`src/rtl/clock_pkg.sv`:
```
// ============================================================================
// Module      : clock_pkg
// Description : Shared BCD types, limits and increment helpers for the
//               bcd_time_counter timekeeping core.
// Revision    : 1.0 - initial release
// ============================================================================
`default_nettype none

package clock_pkg;

    typedef logic [3:0] bcd_t;

    typedef struct packed {
        logic carry;
        bcd_t tens;
        bcd_t ones;
    } bcd_pair_t;

    localparam int SEC_MAX_TENS = 5;
    localparam int MIN_MAX_TENS = 5;
    localparam int HR24_MAX     = 23;
    localparam int HR12_MIN     = 1;
    localparam int HR12_MAX     = 12;

    // Two-digit x9 counter rolling over after {max_tens,9}; carry flags the rollover.
    function automatic bcd_pair_t inc_bcd60(input bcd_t tens, input bcd_t ones, input int max_tens);
        bcd_pair_t r;
        r = '{carry: 1'b0, tens: tens, ones: ones + 4'd1};
        if (ones == 4'd9) begin
            r.ones = 4'd0;
            if (tens == bcd_t'(max_tens)) begin
                r.tens  = 4'd0;
                r.carry = 1'b1;
            end else begin
                r.tens = tens + 4'd1;
            end
        end
        return r;
    endfunction

    function automatic bcd_pair_t inc_hr24(input bcd_t tens, input bcd_t ones);
        bcd_pair_t r;
        r = '{carry: 1'b0, tens: tens, ones: ones + 4'd1};
        if (tens == bcd_t'(HR24_MAX / 10) && ones == bcd_t'(HR24_MAX % 10)) begin
            r = '{carry: 1'b1, tens: 4'd0, ones: 4'd0};
        end else if (ones == 4'd9) begin
            r.tens = tens + 4'd1;
            r.ones = 4'd0;
        end
        return r;
    endfunction

    // Carry here marks the 11 -> 12 step, where the meridiem flips.
    function automatic bcd_pair_t inc_hr12(input bcd_t tens, input bcd_t ones);
        bcd_pair_t r;
        r = '{carry: 1'b0, tens: tens, ones: ones + 4'd1};
        if (tens == bcd_t'(HR12_MAX / 10) && ones == bcd_t'(HR12_MAX % 10)) begin
            r.tens = bcd_t'(HR12_MIN / 10);
            r.ones = bcd_t'(HR12_MIN % 10);
        end else if (tens == bcd_t'((HR12_MAX - 1) / 10) && ones == bcd_t'((HR12_MAX - 1) % 10)) begin
            r.carry = 1'b1;
        end else if (ones == 4'd9) begin
            r.tens = tens + 4'd1;
            r.ones = 4'd0;
        end
        return r;
    endfunction

endpackage

`default_nettype wire

```
`src/rtl/tick_gen.sv`:
```
// ============================================================================
// Module      : tick_gen
// Description : Prescaler producing a registered one-cycle tick every
//               CLK_FREQ_HZ enabled cycles, with synchronous clear.
// Revision    : 1.0 - initial release
// ============================================================================
`default_nettype none

module tick_gen #(
    parameter int CLK_FREQ_HZ = 100_000_000
) (
    input  logic clk,
    input  logic rst_n,
    input  logic run,
    input  logic clr,
    output logic sec_tick
);

    localparam int CW = (CLK_FREQ_HZ > 2) ? $clog2(CLK_FREQ_HZ) : 1;
    localparam logic [CW-1:0] c_term_count = CW'(CLK_FREQ_HZ - 1);

    logic [CW-1:0] r_count;
    logic          r_tick;

    always_ff @(posedge clk or negedge rst_n) begin
        if (!rst_n) begin
            r_count <= '0;
            r_tick  <= 1'b0;
        end else if (clr) begin
            r_count <= '0;
            r_tick  <= 1'b0;
        end else if (run) begin
            if (r_count == c_term_count) begin
                r_count <= '0;
                r_tick  <= 1'b1;
            end else begin
                r_count <= r_count + CW'(1);
                r_tick  <= 1'b0;
            end
        end else begin
            r_tick <= 1'b0;
        end
    end

    assign sec_tick = r_tick;

endmodule

`default_nettype wire

```
`src/rtl/bcd_time_counter.sv`:
```
// ============================================================================
// Module      : bcd_time_counter
// Description : HH:MM:SS BCD timekeeper with minute/hour set pulses.
//               Define HR12_MODE_EN for 12-hour display with pm output.
// Revision    : 1.0 - initial release
// ============================================================================
`default_nettype none

module bcd_time_counter
    import clock_pkg::*;
#(
    parameter int CLK_FREQ_HZ = 100_000_000
) (
    input  logic       clk,
    input  logic       rst_n,
    input  logic       run,
    input  logic       set_min,
    input  logic       set_hr,
    output logic [3:0] sec_1s,
    output logic [3:0] sec_10s,
    output logic [3:0] min_1s,
    output logic [3:0] min_10s,
    output logic [3:0] hr_1s,
    output logic [3:0] hr_10s,
    output logic       sec_tick
`ifdef HR12_MODE_EN
    ,
    output logic       pm
`endif
);

`ifdef HR12_MODE_EN
    localparam bcd_t c_hr_rst_tens = bcd_t'(HR12_MAX / 10);
    localparam bcd_t c_hr_rst_ones = bcd_t'(HR12_MAX % 10);
`else
    localparam bcd_t c_hr_rst_tens = 4'd0;
    localparam bcd_t c_hr_rst_ones = 4'd0;
`endif

    bcd_t      r_sec_1s, r_sec_10s, r_min_1s, r_min_10s, r_hr_1s, r_hr_10s;
    logic      r_pm;
    logic      w_set;
    logic      w_tick;
    bcd_pair_t w_sec_inc, w_min_inc, w_hr_inc;

    assign w_set = set_min | set_hr;

    tick_gen #(
        .CLK_FREQ_HZ (CLK_FREQ_HZ)
    ) u_tick_gen (
        .clk      (clk),
        .rst_n    (rst_n),
        .run      (run),
        .clr      (w_set),
        .sec_tick (w_tick)
    );

    assign w_sec_inc = inc_bcd60(r_sec_10s, r_sec_1s, SEC_MAX_TENS);
    assign w_min_inc = inc_bcd60(r_min_10s, r_min_1s, MIN_MAX_TENS);
`ifdef HR12_MODE_EN
    assign w_hr_inc  = inc_hr12(r_hr_10s, r_hr_1s);
`else
    assign w_hr_inc  = inc_hr24(r_hr_10s, r_hr_1s);
`endif

    // A set pulse overrides any pending tick so the cascade never double-steps.
    always_ff @(posedge clk or negedge rst_n) begin
        if (!rst_n) begin
            r_sec_1s  <= 4'd0;
            r_sec_10s <= 4'd0;
            r_min_1s  <= 4'd0;
            r_min_10s <= 4'd0;
            r_hr_1s   <= c_hr_rst_ones;
            r_hr_10s  <= c_hr_rst_tens;
            r_pm      <= 1'b0;
        end else if (w_set) begin
            r_sec_1s  <= 4'd0;
            r_sec_10s <= 4'd0;
            if (set_min) begin
                r_min_1s  <= w_min_inc.ones;
                r_min_10s <= w_min_inc.tens;
            end
            if (set_hr) begin
                r_hr_1s  <= w_hr_inc.ones;
                r_hr_10s <= w_hr_inc.tens;
                r_pm     <= r_pm ^ w_hr_inc.carry;
            end
        end else if (w_tick) begin
            r_sec_1s  <= w_sec_inc.ones;
            r_sec_10s <= w_sec_inc.tens;
            if (w_sec_inc.carry) begin
                r_min_1s  <= w_min_inc.ones;
                r_min_10s <= w_min_inc.tens;
                if (w_min_inc.carry) begin
                    r_hr_1s  <= w_hr_inc.ones;
                    r_hr_10s <= w_hr_inc.tens;
                    r_pm     <= r_pm ^ w_hr_inc.carry;
                end
            end
        end
    end

    assign sec_1s   = r_sec_1s;
    assign sec_10s  = r_sec_10s;
    assign min_1s   = r_min_1s;
    assign min_10s  = r_min_10s;
    assign hr_1s    = r_hr_1s;
    assign hr_10s   = r_hr_10s;
    assign sec_tick = w_tick;
`ifdef HR12_MODE_EN
    assign pm       = r_pm;
`else
    logic w_unused;
    assign w_unused = r_pm;
`endif

endmodule

`default_nettype wire

```
`config.mk`:
```
export PLATFORM = ihp-sg13g2
export DESIGN_NAME = bcd_time_counter
export DESIGN_NICKNAME = d
export VERILOG_FILES = /design/src/rtl/clock_pkg.sv /design/src/rtl/tick_gen.sv /design/src/rtl/bcd_time_counter.sv
export SDC_FILE = /design/constraint.sdc
export NUM_CORES = 1
export LEC_CHECK = 0
export BUFFER_PORTS_ARGS = -buffer_cell sg13g2_buf_4
export CORE_MARGIN = 35
export CORE_UTILIZATION = 53
export DETAILED_ROUTE_END_ITERATION = 8
export PLACE_DENSITY = 0.82
export SLEW_MARGIN = 30
export SYNTH_ARGS = -nofsm -noshare
export SYNTH_HDL_FRONTEND = slang
export SYNTH_SLANG_ARGS = --single-unit
```
`constraint.sdc`:
```
create_clock -name clk -period 1.3 [get_ports clk]
set_clock_uncertainty 0.1 [all_clocks]
set_input_delay 0.065 -clock clk [delete_from_list [all_inputs] [get_ports clk]]
set_output_delay 0.065 -clock clk [all_outputs]
set_load 0.02 [all_outputs]
```
=== After elaboration in Yosys (flattened, before gate mapping) ===
Index checks and enable logic that the tools add are counted.

* Register bits after elaboration: 52
* Bits of input ports: 5
* Output and inout bits: 25
* Logic and storage cells: 71

* Add/sub/neg operators: 7
* Equality and inequality tests: 10
* Mux-type cells: 36
* Bitwise gates (word level): 1
* Reduce and logical (&&, ||, !) cells: 9

{| class="wikitable"
|+ Operators with widths
! operator !! count
|-
| 4-bit 2-to-1 mux || 24
|-
| 27-bit 2-to-1 mux || 3
|-
| 27-bit by 1-bit adder with 27-bit output (second input constant) || 1
|-
| 27-bit == test (second input constant) || 1
|-
| 4-bit by 1-bit adder with 4-bit output (second input constant) || 6
|-
| 9-bit 2-to-1 mux || 2
|-
| 8-bit 2-to-1 mux || 2
|-
| 4-bit == test (second input constant) || 3
|-
| 2-bit nonzero test || 5
|-
| 4-bit by 2-bit == test with 1-bit output (second input constant) || 2
|-
| 4-bit by 3-bit == test with 1-bit output (second input constant) || 2
|-
| 1-bit 2-to-1 mux || 5
|-
| 2-bit != test (second input constant) || 2
|-
| 4-bit AND reduction || 1
|-
| 3-bit AND reduction || 1
|-
| 2-bit AND reduction || 1
|-
| 1-bit logical AND || 1
|-
| 1-bit OR || 1
|}

=== Depth between registers and ports, before layout ===
Gate-level depths: netlist of the first run.

* Word-level depth: 7
* Gate-level depth with buffers: 7
* Gate-level depth less buffers: 6

=== By module ===
A second synthesis of the first run with hierarchy kept.

* Cells, all modules: 288
* Area total of the unflattened synthesis: 4,944.2 µm²

{| class="wikitable"
|+ By module, submodules not included
! module !! times used !! cells each !! area an instance (µm²) !! seq. area each (µm²)
|-
| tick_gen || 1 || 151 || 2,627.3 || 1,371.7
|-
| bcd_time_counter || 1 || 137 || 2,317.0 || 1,175.7
|}

=== Worst setup path before layout of the first run ===
Ideal clock, no wire load.

* Path type: register to register
* Start: register u_tick_gen.r_tick (netlist: u_tick_gen.sec_tick)
* End: register r_hr_10s[3] (netlist: hr_10s[3])
* Setup time: 0.125 ns
* Data arrival time: 1.230 ns
* Data required time: 1.075 ns
* Setup slack: -0.155 ns
* Cell stages (with the launch flop): 7
* Buffers on the path: 0
* Clock period less this slack: 1.455 ns
* Path through: dfrbpq_1 -> nand2_2 -> nor4_2 -> nand4_1 -> a21oi_2 -> nand4_1 -> xnor2_1

* Cells in the longest elaborated chain, start to end: 2

{| class="wikitable"
|+ Ends and longest elaborated chain
! element !! RTL line !! text
|-
| start, declared || tick_gen.sv:23 || <nowiki>logic r_tick;</nowiki>
|-
| start signal, assigned || tick_gen.sv:28 || <nowiki>r_tick <= 1'b0;</nowiki>
|-
| start signal, assigned || tick_gen.sv:31 || <nowiki>r_tick <= 1'b0;</nowiki>
|-
| start signal, assigned || tick_gen.sv:35 || <nowiki>r_tick <= 1'b1;</nowiki>
|-
| 2-bit nonzero test (no line) || n/a ||
|-
| 4-bit AND reduction (no line) || n/a ||
|-
| end signal, assigned || bcd_time_counter.sv:74 || <nowiki>r_hr_10s <= c_hr_rst_tens;</nowiki>
|-
| end signal, assigned || bcd_time_counter.sv:85 || <nowiki>r_hr_10s <= w_hr_inc.tens;</nowiki>
|-
| end signal, assigned || bcd_time_counter.sv:96 || <nowiki>r_hr_10s <= w_hr_inc.tens;</nowiki>
|-
| end, declared || bcd_time_counter.sv:40 || <nowiki>bcd_t r_sec_1s, r_sec_10s, r_min_1s, r_min_10s, r_hr_1s, r_hr_10s;</nowiki>
|}

No other way between the ends.
A chain may end at the register's enable or synchronous reset.

=== Worst setup path after layout of the first run ===
* Start: register u_tick_gen.r_count[8]
* End: register u_tick_gen.r_count[24]

* Cells in the longest elaborated chain, start to end: 4
* Elaborated cells on any way between the ends: 5
* Classes of those cells: add/sub: 1; eq/ne: 1; mux: 3

{| class="wikitable"
|+ Ends and longest elaborated chain
! element !! RTL line !! text
|-
| start, declared || tick_gen.sv:22 || <nowiki>logic [CW-1:0] r_count;</nowiki>
|-
| start signal, assigned || tick_gen.sv:37 || <nowiki>r_count <= r_count + CW'(1);</nowiki>
|-
| 27-bit by 1-bit adder with 27-bit output or 27-bit == test (tied branches) || tick_gen.sv:37, tick_gen.sv:33 ||
|-
| 27-bit 2-to-1 mux (*) || tick_gen.sv:33 || <nowiki>if (r_count == c_term_count) begin</nowiki>
|-
| 27-bit 2-to-1 mux (*) || tick_gen.sv:32 || <nowiki>end else if (run) begin</nowiki>
|-
| 27-bit 2-to-1 mux (*) || tick_gen.sv:29 || <nowiki>end else if (clr) begin</nowiki>
|}

Every way passes the cells marked *; elsewhere a longest branch is shown, timed or not. The select of a mux whose other input is x is not followed.

==> results.md, run 1 <==
* Wire length of the first global-routing pass at between 15,000 and 20,000 µm
* CTS buffer count at 9
* Post-synth top area share at 51.5%
* Power per cell area at between 600 and 700 mW/mm²
* Most frequent cells after synthesis: dfrbpq_1, nor2_1, nand2_1
* P_leak at between 150 and 200 nW
* Maximum vdd drop at 8720 µV
* Simple-Gate Fraction of Synth Area at between 20 and 30%
* Area grow syn2layout at 29.1%
* Final period util at 110%
* Fraction of layout cells with a size suffix above 1 at between 20% and 30%
* Top-count cell post-synth: dfrbpq_1
* Iteration-0 DRC Markers at 208
* I/O pin count at 30
* Clock root cell: buf_4
* Endpoints failing hold at 0
* Wire per inst at around 24 µm
* Total congestion overflow at 0
* Vias in the first global route at between 2,000 and 3,000
* CTS tree: done
* Nets at about 430
* WS Path Type: flip-flop to flip-flop
* Initial antenna violation count at 0
* Xor and xnor area share after synthesis at approximately 7.6%
* Drt pass-1 iters at 4
* Largest net degree at the start of global routing at 9
* Min Clock Period, post-route at between 1 and 1.5 ns
* Worst Hold Path Cells at 3
* ANT cells at 0
* Max-cap viol count at 0
* Synth Instances at approximately 300
* Mean number of vias per cell at just over 6
* Metal4 WL at approximately 380 µm
* Syn_area_per_cell at between 15 and 20 µm²
* Port Buffers at 29
* Setup TNS Final at -1.76 ns
* Core area at 0.00875 mm²
* #FFs+latches synth at 52
* Chip height at around 170 µm
* # fillers at about 380
* Tap cells at 0
* Final Wtd Congestion at 0.497
* Synth Flop Type: dfrbpq_1
* RSZ-0062 raised after global routing: true
* Compound-gate portion of the synthesized area at about 8%
* CTS sink count at 52
* Arrival time worst endpoint at between 1 and 1.5 ns
* Die footprint at around 0.028 mm²
* Leading area contributor after synthesis: dfrbpq_1
* Post-synth net total at slightly below 300
* Fin util at 72.9%
* Largest family of logic cells by synthesized area: simple AND/OR/NAND/NOR gates
* Final wirelength at 10,200 µm
* Crit. End Element: flip-flop
* Worst endpoint required time at approximately 1.3 ns
* Multi-input gate area at between 0.002 and 0.0025 mm²
* Worst skew pair latency at 0.24 ns
* Fmax achieved at between 600 and 700 MHz
* R2R cell count at 7
* DRT Metal2 WL at approximately 5700 µm
* CTS Buffer Depth at 2
* CP startpoint kind: flip-flop
* Die W at between 150 and 200 µm
* Endpoints failing setup at 25
* H-tree levels at 3
* Setup ws final at -0.135 ns
* CP Max Fanout at 7
* Yosys cell types at 34
* Slew @ Worst Pin at about 0.23 ns
* Detail Route Antenna Nets at 0
* Class of the worst hold path: input pin to flip-flop
* Largest cells by area after synthesis: dfrbpq_1, nor2_1, xnor2_1, nand4_1, xor2_1
* Post-DP HPWL at between 7000 and 8000 µm
* Vias at approximately 2,600
* Sequential cell area at approximately 0.0026 mm²
* Overall routing resource usage at approximately 5%
* Initial core utilization at a little under three fifths
* Mux share of post-synthesis cell area at between 1.5 and 2%
* Slew HR at about 90%
* Ys Warns at 1
* Post-Syn Area at just under 0.005 mm²
* Outcome: finished with violations
* Metal3 WL at roughly 4100 µm
* Final Max Tran Viols at 0
* Row cnt at 24
* Failing checks: negative setup slack
* Residual DRC at 0
* Post-synthesis sequential area ratio at about 52%
* Max-fanout violation count at 0
* Reg clk slew, reported paths at 0.05 ns
metrics by stage:
stage          instances  hold WS (ns)  setup slack, ns  power (mW)  area [µm²]
6_report             427        0.0359           -0.135        4.12        6380
5_1_grt              427        0.0156           -0.244        4.31        6380
4_1_cts              425        0.0293           -0.109        4.14        6310
3_5_place_dp         388         0.165           -0.134        3.49        5920
3_3_place_gp         388         0.165          -0.0785        3.46        5920
2_1_floorplan        292        0.0620           -0.122        3.03        4990
logic make-up after synthesis:
| family | after synthesis |
|---|---|
| compound gates | 41 |
| xor+xnor | 26 |
| buf+inv | 22 |
| flops | 52 |
| mux | 5 |
| simple gates | 146 |
area by class of cell:
cell class                 instances  area share [%]
clock buffer                      11            2.27
clock inverter                     4           0.341
inverter                          16            1.36
multi-input combinational        218            36.7
sequential                        52            40.2
timing repair buffer             126            19.1
worst paths after layout:
| check | startpoint | end | slack [ns] |
|---|---|---|---|
| max | u_tick_gen.r_count[8]$_DFFE_PN0P_ | u_tick_gen.r_count[24]$_DFFE_PN0P_ | -0.13 |
| min | set_min | u_tick_gen.sec_tick$_DFF_PN0_ | 0.04 |
| max reg2reg | u_tick_gen.r_count[8]$_DFFE_PN0P_ | u_tick_gen.r_count[24]$_DFFE_PN0P_ | -0.13 |
| min reg2reg | min_10s[0]$_DFFE_PN0P_ | min_10s[0]$_DFFE_PN0P_ | 0.21 |
| max in group asynchronous | rst_n | u_tick_gen.r_count[17]$_DFFE_PN0P_ | 0.41 |
| min in group asynchronous | rst_n | min_1s[3]$_DFFE_PN0P_ | 0.29 |
routing by layer:
| layer | track usage, % | up-vias | share of wire, % |
|---|---|---|---|
| Metal1 | - | 1332 | - |
| Metal2 | 13.7 | 1180 | 56 |
| Metal3 | 7.00 | 82 | 40 |
| Metal4 | 0 | 0 | 3.7 |
| Metal5 | 0 | - | 0 |
critical path, stage by stage, from the launching register on:
cell      delay, ns
dfrbpq_1       0.20
nand4_1        0.18
or4_1          0.27
buf_4          0.11
nor4_2         0.14
nand2_1        0.10
or3_1          0.15
a21oi_1        0.06
cells in the final DEF (no fill, tap or decap), types with 4 or more instances in the layout:
| cell type | netlist | routed |
|---|---|---|
| buf_1 | 4 | 76 |
| dfrbpq_1 | 52 | 42 |
| buf_4 | 1 | 41 |
| nor2_1 | 36 | 33 |
| inv_1 | 16 | 20 |
| nand2_1 | 20 | 16 |
| buf_2 | 1 | 16 |
| nand4_1 | 15 | 15 |
| xnor2_1 | 15 | 15 |
| o21ai_1 | 15 | 15 |
| nand3_1 | 14 | 14 |
| a21oi_1 | 17 | 14 |
| nand2b_1 | 12 | 11 |
| xor2_1 | 11 | 11 |
| dfrbpq_2 | 0 | 10 |
| nor2b_1 | 9 | 8 |
| nor3_1 | 9 | 7 |
| nor4_2 | 4 | 6 |
| a22oi_1 | 6 | 6 |
| nand2_2 | 1 | 5 |
| mux2_1 | 5 | 5 |
| a21oi_2 | 1 | 4 |
| and3_1 | 4 | 4 |
flip-flops by register name (all words and copies together), names as in the netlist:
signal,count
hr_1s,4
min_10s,4
sec_10s,4
sec_1s,4
min_1s,4
u_tick_gen.sec_tick,1
hr_10s,4
u_tick_gen.r_count,27
repair_timing:
| action | in CTS | in global routing |
|---|---|---|
| resized for setup | 11 | 13 |
| endpoints found under the hold margin | 5 | 0 |
| pin swaps | 9 | 25 |
| setup endpoints to repair | 25 | 36 |
| hold buffers | 3 | 0 |
| setup buffers | 19 | 9 |
report_power, final:
| group | total [mW] | switching (mW) | internal, mW |
|---|---|---|---|
| clock network | 0.650 | 0.368 | 0.282 |
| registers | 2.56 | 0.109 | 2.45 |
| logic | 0.909 | 0.467 | 0.443 |
| total | 4.12 | 0.943 | 3.17 |
Note: power is estimated with default switching activity, not from simulation.
==> run 2, diff against run 1 <==
CORE_UTILIZATION = 54   (was 53)
CTS_BUF_LIST = sg13g2_buf_8   (was unset)
PLACE_DENSITY = 0.83   (was 0.82)
==> run 2 against run 1 <==
  * The run still ends with negative setup slack unresolved
  * Final cell count grew 0.70%
  * Total power grew 7.5%
  * Register-to-register slack is essentially flat
  * Count of clock-buffer cells in the layout shrank 2
  * Largest cell class unchanged
  * Largest power group unchanged
  * Highest routed layer is now Metal5
==> results.md, run 2 (synthesis results as in run 1) <==
* Core area at about 0.0087 mm²
* Reg-to-reg slack, setup at -0.13 ns
* H-tree levels at 3
* CTS Buffer Depth at 2
* Failing checks: negative setup slack
* Iteration-0 DRC Markers at 187
* Chip height at about 170 µm
* CP Max Fanout at 6
* Slew @ Worst Pin at about 0.23 ns
* Power per cell area at 687 mW/mm²
* Area grow syn2layout at 30.3%
* Port Buffers at 29
* Die W at 166 µm
* Maximum vdd drop at 9680 µV
* Final Non-Filler Cells at 430
* Final wirelength at roughly 9900 µm
* Max-cap viol count at 0
* Max FFs per register at 27
* Arrival time worst endpoint at roughly 1.4 ns
* Tap cells at 0
* Most common cell after layout, fill and taps aside: buf_1
* Wire per inst at roughly 23 µm
* Min Clock Period, post-route at ~1.4 ns
* Worst skew pair latency at 0.17 ns
* Placed cell count at 395
* Vias at about 2,600
* Initial antenna violation count at 0
* Setup ws final at -0.133 ns
* Fmax achieved at 698 MHz
* Clock root cell: buf_8
* WS Path Type: flip-flop to flip-flop
* Final Wtd Congestion at roughly 0.5
* Worst flop-to-flop path endpoint: u_tick_gen.r_count[24]$_DFFE_PN0P_
* ANT cells at 0
* Class of the worst hold path: input pin to flip-flop
* RSZ-0062 raised after global routing: true
* Drt pass-1 iters at 4
* Vias in the first global route at approximately 2,500
* Die footprint at ~0.027 mm²
* Reg clk slew, reported paths at approximately 0.030 ns
* Endpoints failing setup at 21
* Outcome: finished with violations
* Detail Route Antenna Nets at 0
* Crit. End Element: flip-flop
* Fraction of layout cells with a size suffix above 1 at between 20% and 30%
* Biggest register: u_tick_gen.r_count
* I/O pin count at 30
* Row cnt at 24
* Setup TNS Final at -1.11 ns
* Slew HR at 90.9%
* Max-fanout violation count at 0
* CTS buffer count at 9
* Total congestion overflow at 0
* Endpoints failing hold at 0
* P_leak at ~180 nW
* Final period util at 110%
* Wire length of the first global-routing pass at between 15,000 and 20,000 µm
* Final Max Tran Viols at 0
* Worst Hold Path Cells at 3
* Hold path start: run
* Most frequent cells in the layout: buf_1, dfrbpq_1, nor2_1
* R2R cell count at 7
* Residual DRC at 0
* Largest net degree at the start of global routing at 9
* Initial core utilization at between 50% and 60%
* CTS tree: done
* Mean number of vias per cell at between 6 and 7
* Hold Path Sink: u_tick_gen.r_count[0]$_DFFE_PN0P_
* Nets at between 400 and 500
* Worst endpoint required time at between 1 and 1.5 ns
* Overall routing resource usage at a little under 5%
* RR Startpoint: u_tick_gen.r_count[11]$_DFFE_PN0P_
* Post-DP HPWL at approximately 7400 µm
* CTS sink count at between 50 and 60
* CP startpoint kind: flip-flop
==> run 2: changes by cell type in the layout (fill, tap and decap cells not counted), sizes merged <==
cell         delta
inv             +3
buf             +1
dlygate4sd3     -1
==> run 2: cell type report <==
cell class / count / area [µm²]
fillers: 377 / 2220
multi-input cells: 218 / 2340
repair buffers: 128 / 1210
clock buffers: 9 / 212
inverters: 16 / 87.1
flip-flops and latches: 52 / 2560
clock inverters: 7 / 38.1
==> run 2: critical path, stage by stage (launching register included) <==
cell,delay (ns)
dfrbpq_1,0.20
nand4_1,0.16
or4_1,0.28
buf_8,0.11
nor4_2,0.14
nand2_1,0.11
or3_1,0.16
a21oi_2,0.06
==> run 2: layer usage <==
metal | routed length [µm] | up-vias | track usage [%]
Metal1 | - | 1337 | -
Metal2 | 5670 | 1159 | 13.7
Metal3 | 3850 | 86 | 6.63
Metal4 | 427 | 2 | 0
Metal5 | 6 | - | 0
==> run 2: power by group <==
group / total, mW / internal, mW / switching, mW
clock network: 0.921 / 0.526 / 0.395
registers: 2.57 / 2.46 / 0.109
logic: 0.936 / 0.450 / 0.486
==> run 2: how the worst max path moves through the flow <==
stage,slack (ns),cells past startpoint,end,startpoint
after floorplan,-0.12,6,hr_10s[3]$_DFFE_PN0P_,u_tick_gen.sec_tick$_DFF_PN0_
after global placement,-0.08,8,u_tick_gen.r_count[22]$_DFFE_PN0P_,u_tick_gen.r_count[7]$_DFFE_PN0P_
after detailed placement,-0.13,6,u_tick_gen.r_count[14]$_DFFE_PN0P_,u_tick_gen.r_count[0]$_DFFE_PN0P_
after CTS,-0.08,8,u_tick_gen.r_count[24]$_DFFE_PN0P_,u_tick_gen.r_count[4]$_DFFE_PN0P_
after global routing,-0.22,8,u_tick_gen.r_count[24]$_DFFE_PN0P_,u_tick_gen.r_count[7]$_DFFE_PN0P_
final,-0.13,7,u_tick_gen.r_count[24]$_DFFE_PN0P_,u_tick_gen.r_count[11]$_DFFE_PN0P_
==> run 2: timing repair <==
action,4_1_cts,5_1_grt
gates resized for setup,9,11
setup buffers,13,25
endpoints found under the hold margin,5,0
pin swaps,20,15
hold buffers,2,0
endpoints found under the setup margin,24,34
==> run 2: through the flow <==
stage	util [%]	instance area, µm²	hold slack, ns	worst slack, ns	total power, mW
after floorplan	-	4990	0.0620	-0.122	3.03
after global placement	68.6	5940	0.171	-0.0788	3.48
after detailed placement	68.6	5940	0.173	-0.126	3.51
after CTS	73.5	6370	0.000507	-0.0811	4.45
after global routing	74.4	6440	0.0134	-0.218	4.62
final	74.4	6440	0.00709	-0.133	4.43
==> run 3, diff against run 2 <==
BUFFER_PORTS_ARGS = unset   (was -buffer_cell sg13g2_buf_4)
CELL_PAD_IN_SITES_DETAIL_PLACEMENT = 1   (was unset)
CELL_PAD_IN_SITES_GLOBAL_PLACEMENT = 1   (was unset)
CORE_UTILIZATION = 46   (was 54)
DONT_BUFFER_PORTS = 1   (was unset)
PLACE_DENSITY = 0.82   (was 0.83)
==> run 3 against run 2 <==
  * The flow finishes with violations (max-fanout violations, negative setup slack)
  * Combinational power down 24%
  * Die area is 9.9% higher
  * Worst hold slack improved by 0.0091 ns
  * Wire length grew 19%
  * Largest cell class unchanged
  * Highest routed layer unchanged
==> results.md, run 3 (synthesis results as in run 1) <==
* Initial antenna violation count at 0
* Max-fanout violation count at 2
* Largest net degree at the start of global routing at 53
* CTS Buffer Depth at 2
* Row cnt at 26
* Most common cell after layout, fill and taps aside: buf_1
* Total congestion overflow at 0
* Hold path start: set_min
* Worst endpoint required time at 1.25 ns
* Nets at approximately 410
* Max FFs per register at 27
* Mean number of vias per cell at 6.35
* Biggest register: u_tick_gen.r_count
* Drt pass-1 iters at 4
* Place WS at -0.171 ns
* Worst flop-to-flop path endpoint: u_tick_gen.r_count[23]$_DFFE_PN0P_
* Hold Path Sink: u_tick_gen.sec_tick$_DFF_PN0_
* Detail Route Antenna Nets at 0
* Die footprint at roughly 0.030 mm²
* Residual DRC at 0
* Overall routing resource usage at roughly 5%
* Clock root cell: buf_8
* Most frequent cells in the layout: buf_1, dfrbpq_1, nor2_1
* Max-cap viol count at 0
* ANT cells at 0
* Class of the worst hold path: input pin to flip-flop
* Failing checks: max-fanout violations, negative setup slack
* Final period util at 114%
* Iteration-0 DRC Markers at 140
* P_leak at 230 nW
* Port Buffers at 0
* Vias in the first global route at about 2,600
* Initial core utilization at between 40% and 50%
* Arrival time worst endpoint at ~1.4 ns
* Fin util at 61.5%
* Wire length of the first global-routing pass at approximately 17,000 µm
* CTS tree: done
* Setup TNS Final at -1.97 ns
* Outcome: finished with violations
* Maximum vdd drop at just over 7000 µV
* WS Path Type: flip-flop to flip-flop
* Tap cells at 0
* Chip height at approximately 170 µm
* Reg-to-reg slack, setup at -0.18 ns
* # fillers at 674
* I/O pin count at 30
* Slew HR at ~87%
* Setup ws final at -0.176 ns
* Post-DP HPWL at 7590 µm
* CTS buffer count at 9
* Final Wtd Congestion at around 0.5
* Hold_ws at around 0.016 ns
* Power per cell area at around 700 mW/mm²
* Crit. End Element: flip-flop
* Vias at about 2,600
* Final Max Tran Viols at 0
* Die W at 174 µm
* Final Non-Filler Cells at about 410
* Reg clk slew, reported paths at approximately 0.030 ns
* Core area at a little over 0.01 mm²
* CP Max Fanout at 7
* H-tree levels at 3
* Slew @ Worst Pin at 0.325 ns
* Worst Hold Path Cells at 2
* Placed cell count at roughly 370
* Worst skew pair latency at approximately 0.18 ns
* RSZ-0062 raised after global routing: true
* CTS sink count at 52
* Min Clock Period, post-route at 1.48 ns
* CP startpoint kind: flip-flop
* Area grow syn2layout at 26.1%
* RR Startpoint: u_tick_gen.r_count[1]$_DFFE_PN0P_
* Fraction of layout cells with a size suffix above 1 at between 15 and 20%
* Final wirelength at 11,800 µm
* R2R cell count at 8
* Endpoints failing setup at 23
* Fmax achieved at between 600 and 700 MHz
* Wire per inst at about 29 µm
* Endpoints failing hold at 0
run 3: cell types whose count changed in the layout (fill, tap and decap cells not counted), sizes merged:
cell         before  now
buf             135  115
dlygate4sd3       2    5
run 3: how the worst max path moves through the flow:
stage | start | end | slack (ns) | cells after the start
5_1_grt | u_tick_gen.r_count[1]$_DFFE_PN0P_ | u_tick_gen.r_count[21]$_DFFE_PN0P_ | -0.23 | 7
3_5_place_dp | u_tick_gen.r_count[7]$_DFFE_PN0P_ | u_tick_gen.r_count[14]$_DFFE_PN0P_ | -0.17 | 7
4_1_cts | u_tick_gen.r_count[3]$_DFFE_PN0P_ | u_tick_gen.r_count[25]$_DFFE_PN0P_ | -0.15 | 7
2_1_floorplan | u_tick_gen.sec_tick$_DFF_PN0_ | hr_10s[3]$_DFFE_PN0P_ | -0.12 | 6
6_report | u_tick_gen.r_count[1]$_DFFE_PN0P_ | u_tick_gen.r_count[23]$_DFFE_PN0P_ | -0.18 | 8
3_3_place_gp | u_tick_gen.r_count[3]$_DFFE_PN0P_ | u_tick_gen.r_count[19]$_DFFE_PN0P_ | -0.09 | 8
run 3: area by class of cell:
class                           instances  area, µm²  area share [%]
Timing Repair Buffer                  111        992            15.9
Clock inverter                          7       38.1           0.611
Inverter                               16       87.1            1.40
Multi-Input combinational cell        218       2340            37.5
Clock buffer                            9        212            3.41
Sequential cell                        52       2570            41.2
run 3: metrics by stage:
step | power, mW | instance area (µm²)
after CTS | 4.23 | 6030
final | 4.27 | 6230
after global routing | 4.44 | 6230
after global placement | 3.23 | 5550
after floorplan | 3.03 | 4990
after detailed placement | 3.26 | 5550
run 3: where the power goes:
group / total, mW / internal (mW) / switching, mW
clock: 0.953 / 0.527 / 0.426
sequential: 2.61 / 2.46 / 0.145
combinational: 0.711 / 0.275 / 0.436
total: 4.27 / 3.26 / 1.01
run 3: worst max-delay path: stages, from the launching register on:
cell and delay, ns:
dfrbpq_1 0.20, nand4_1 0.11, buf_2 0.11, or4_1 0.24, buf_4 0.12, nor4_2 0.15
buf_2 0.14, nand3b_1 0.09, a21oi_1 0.09
run 3: what timing repair did:
| action | in CTS | in global routing |
|---|---|---|
| endpoints found under the hold margin | 66 | 64 |
| resized for setup | 11 | 18 |
| pin swaps | 13 | 23 |
| setup buffers | 19 | 13 |
| endpoints found under the setup margin | 34 | 38 |
| hold buffers | 3 | 3 |
run 3: metal layers:
layer / track usage (%) / routed length [µm]
Metal2: 13.3 / 6950
Metal3: 6.95 / 4680
Metal4: 0 / 170
Metal5: 0 / 17
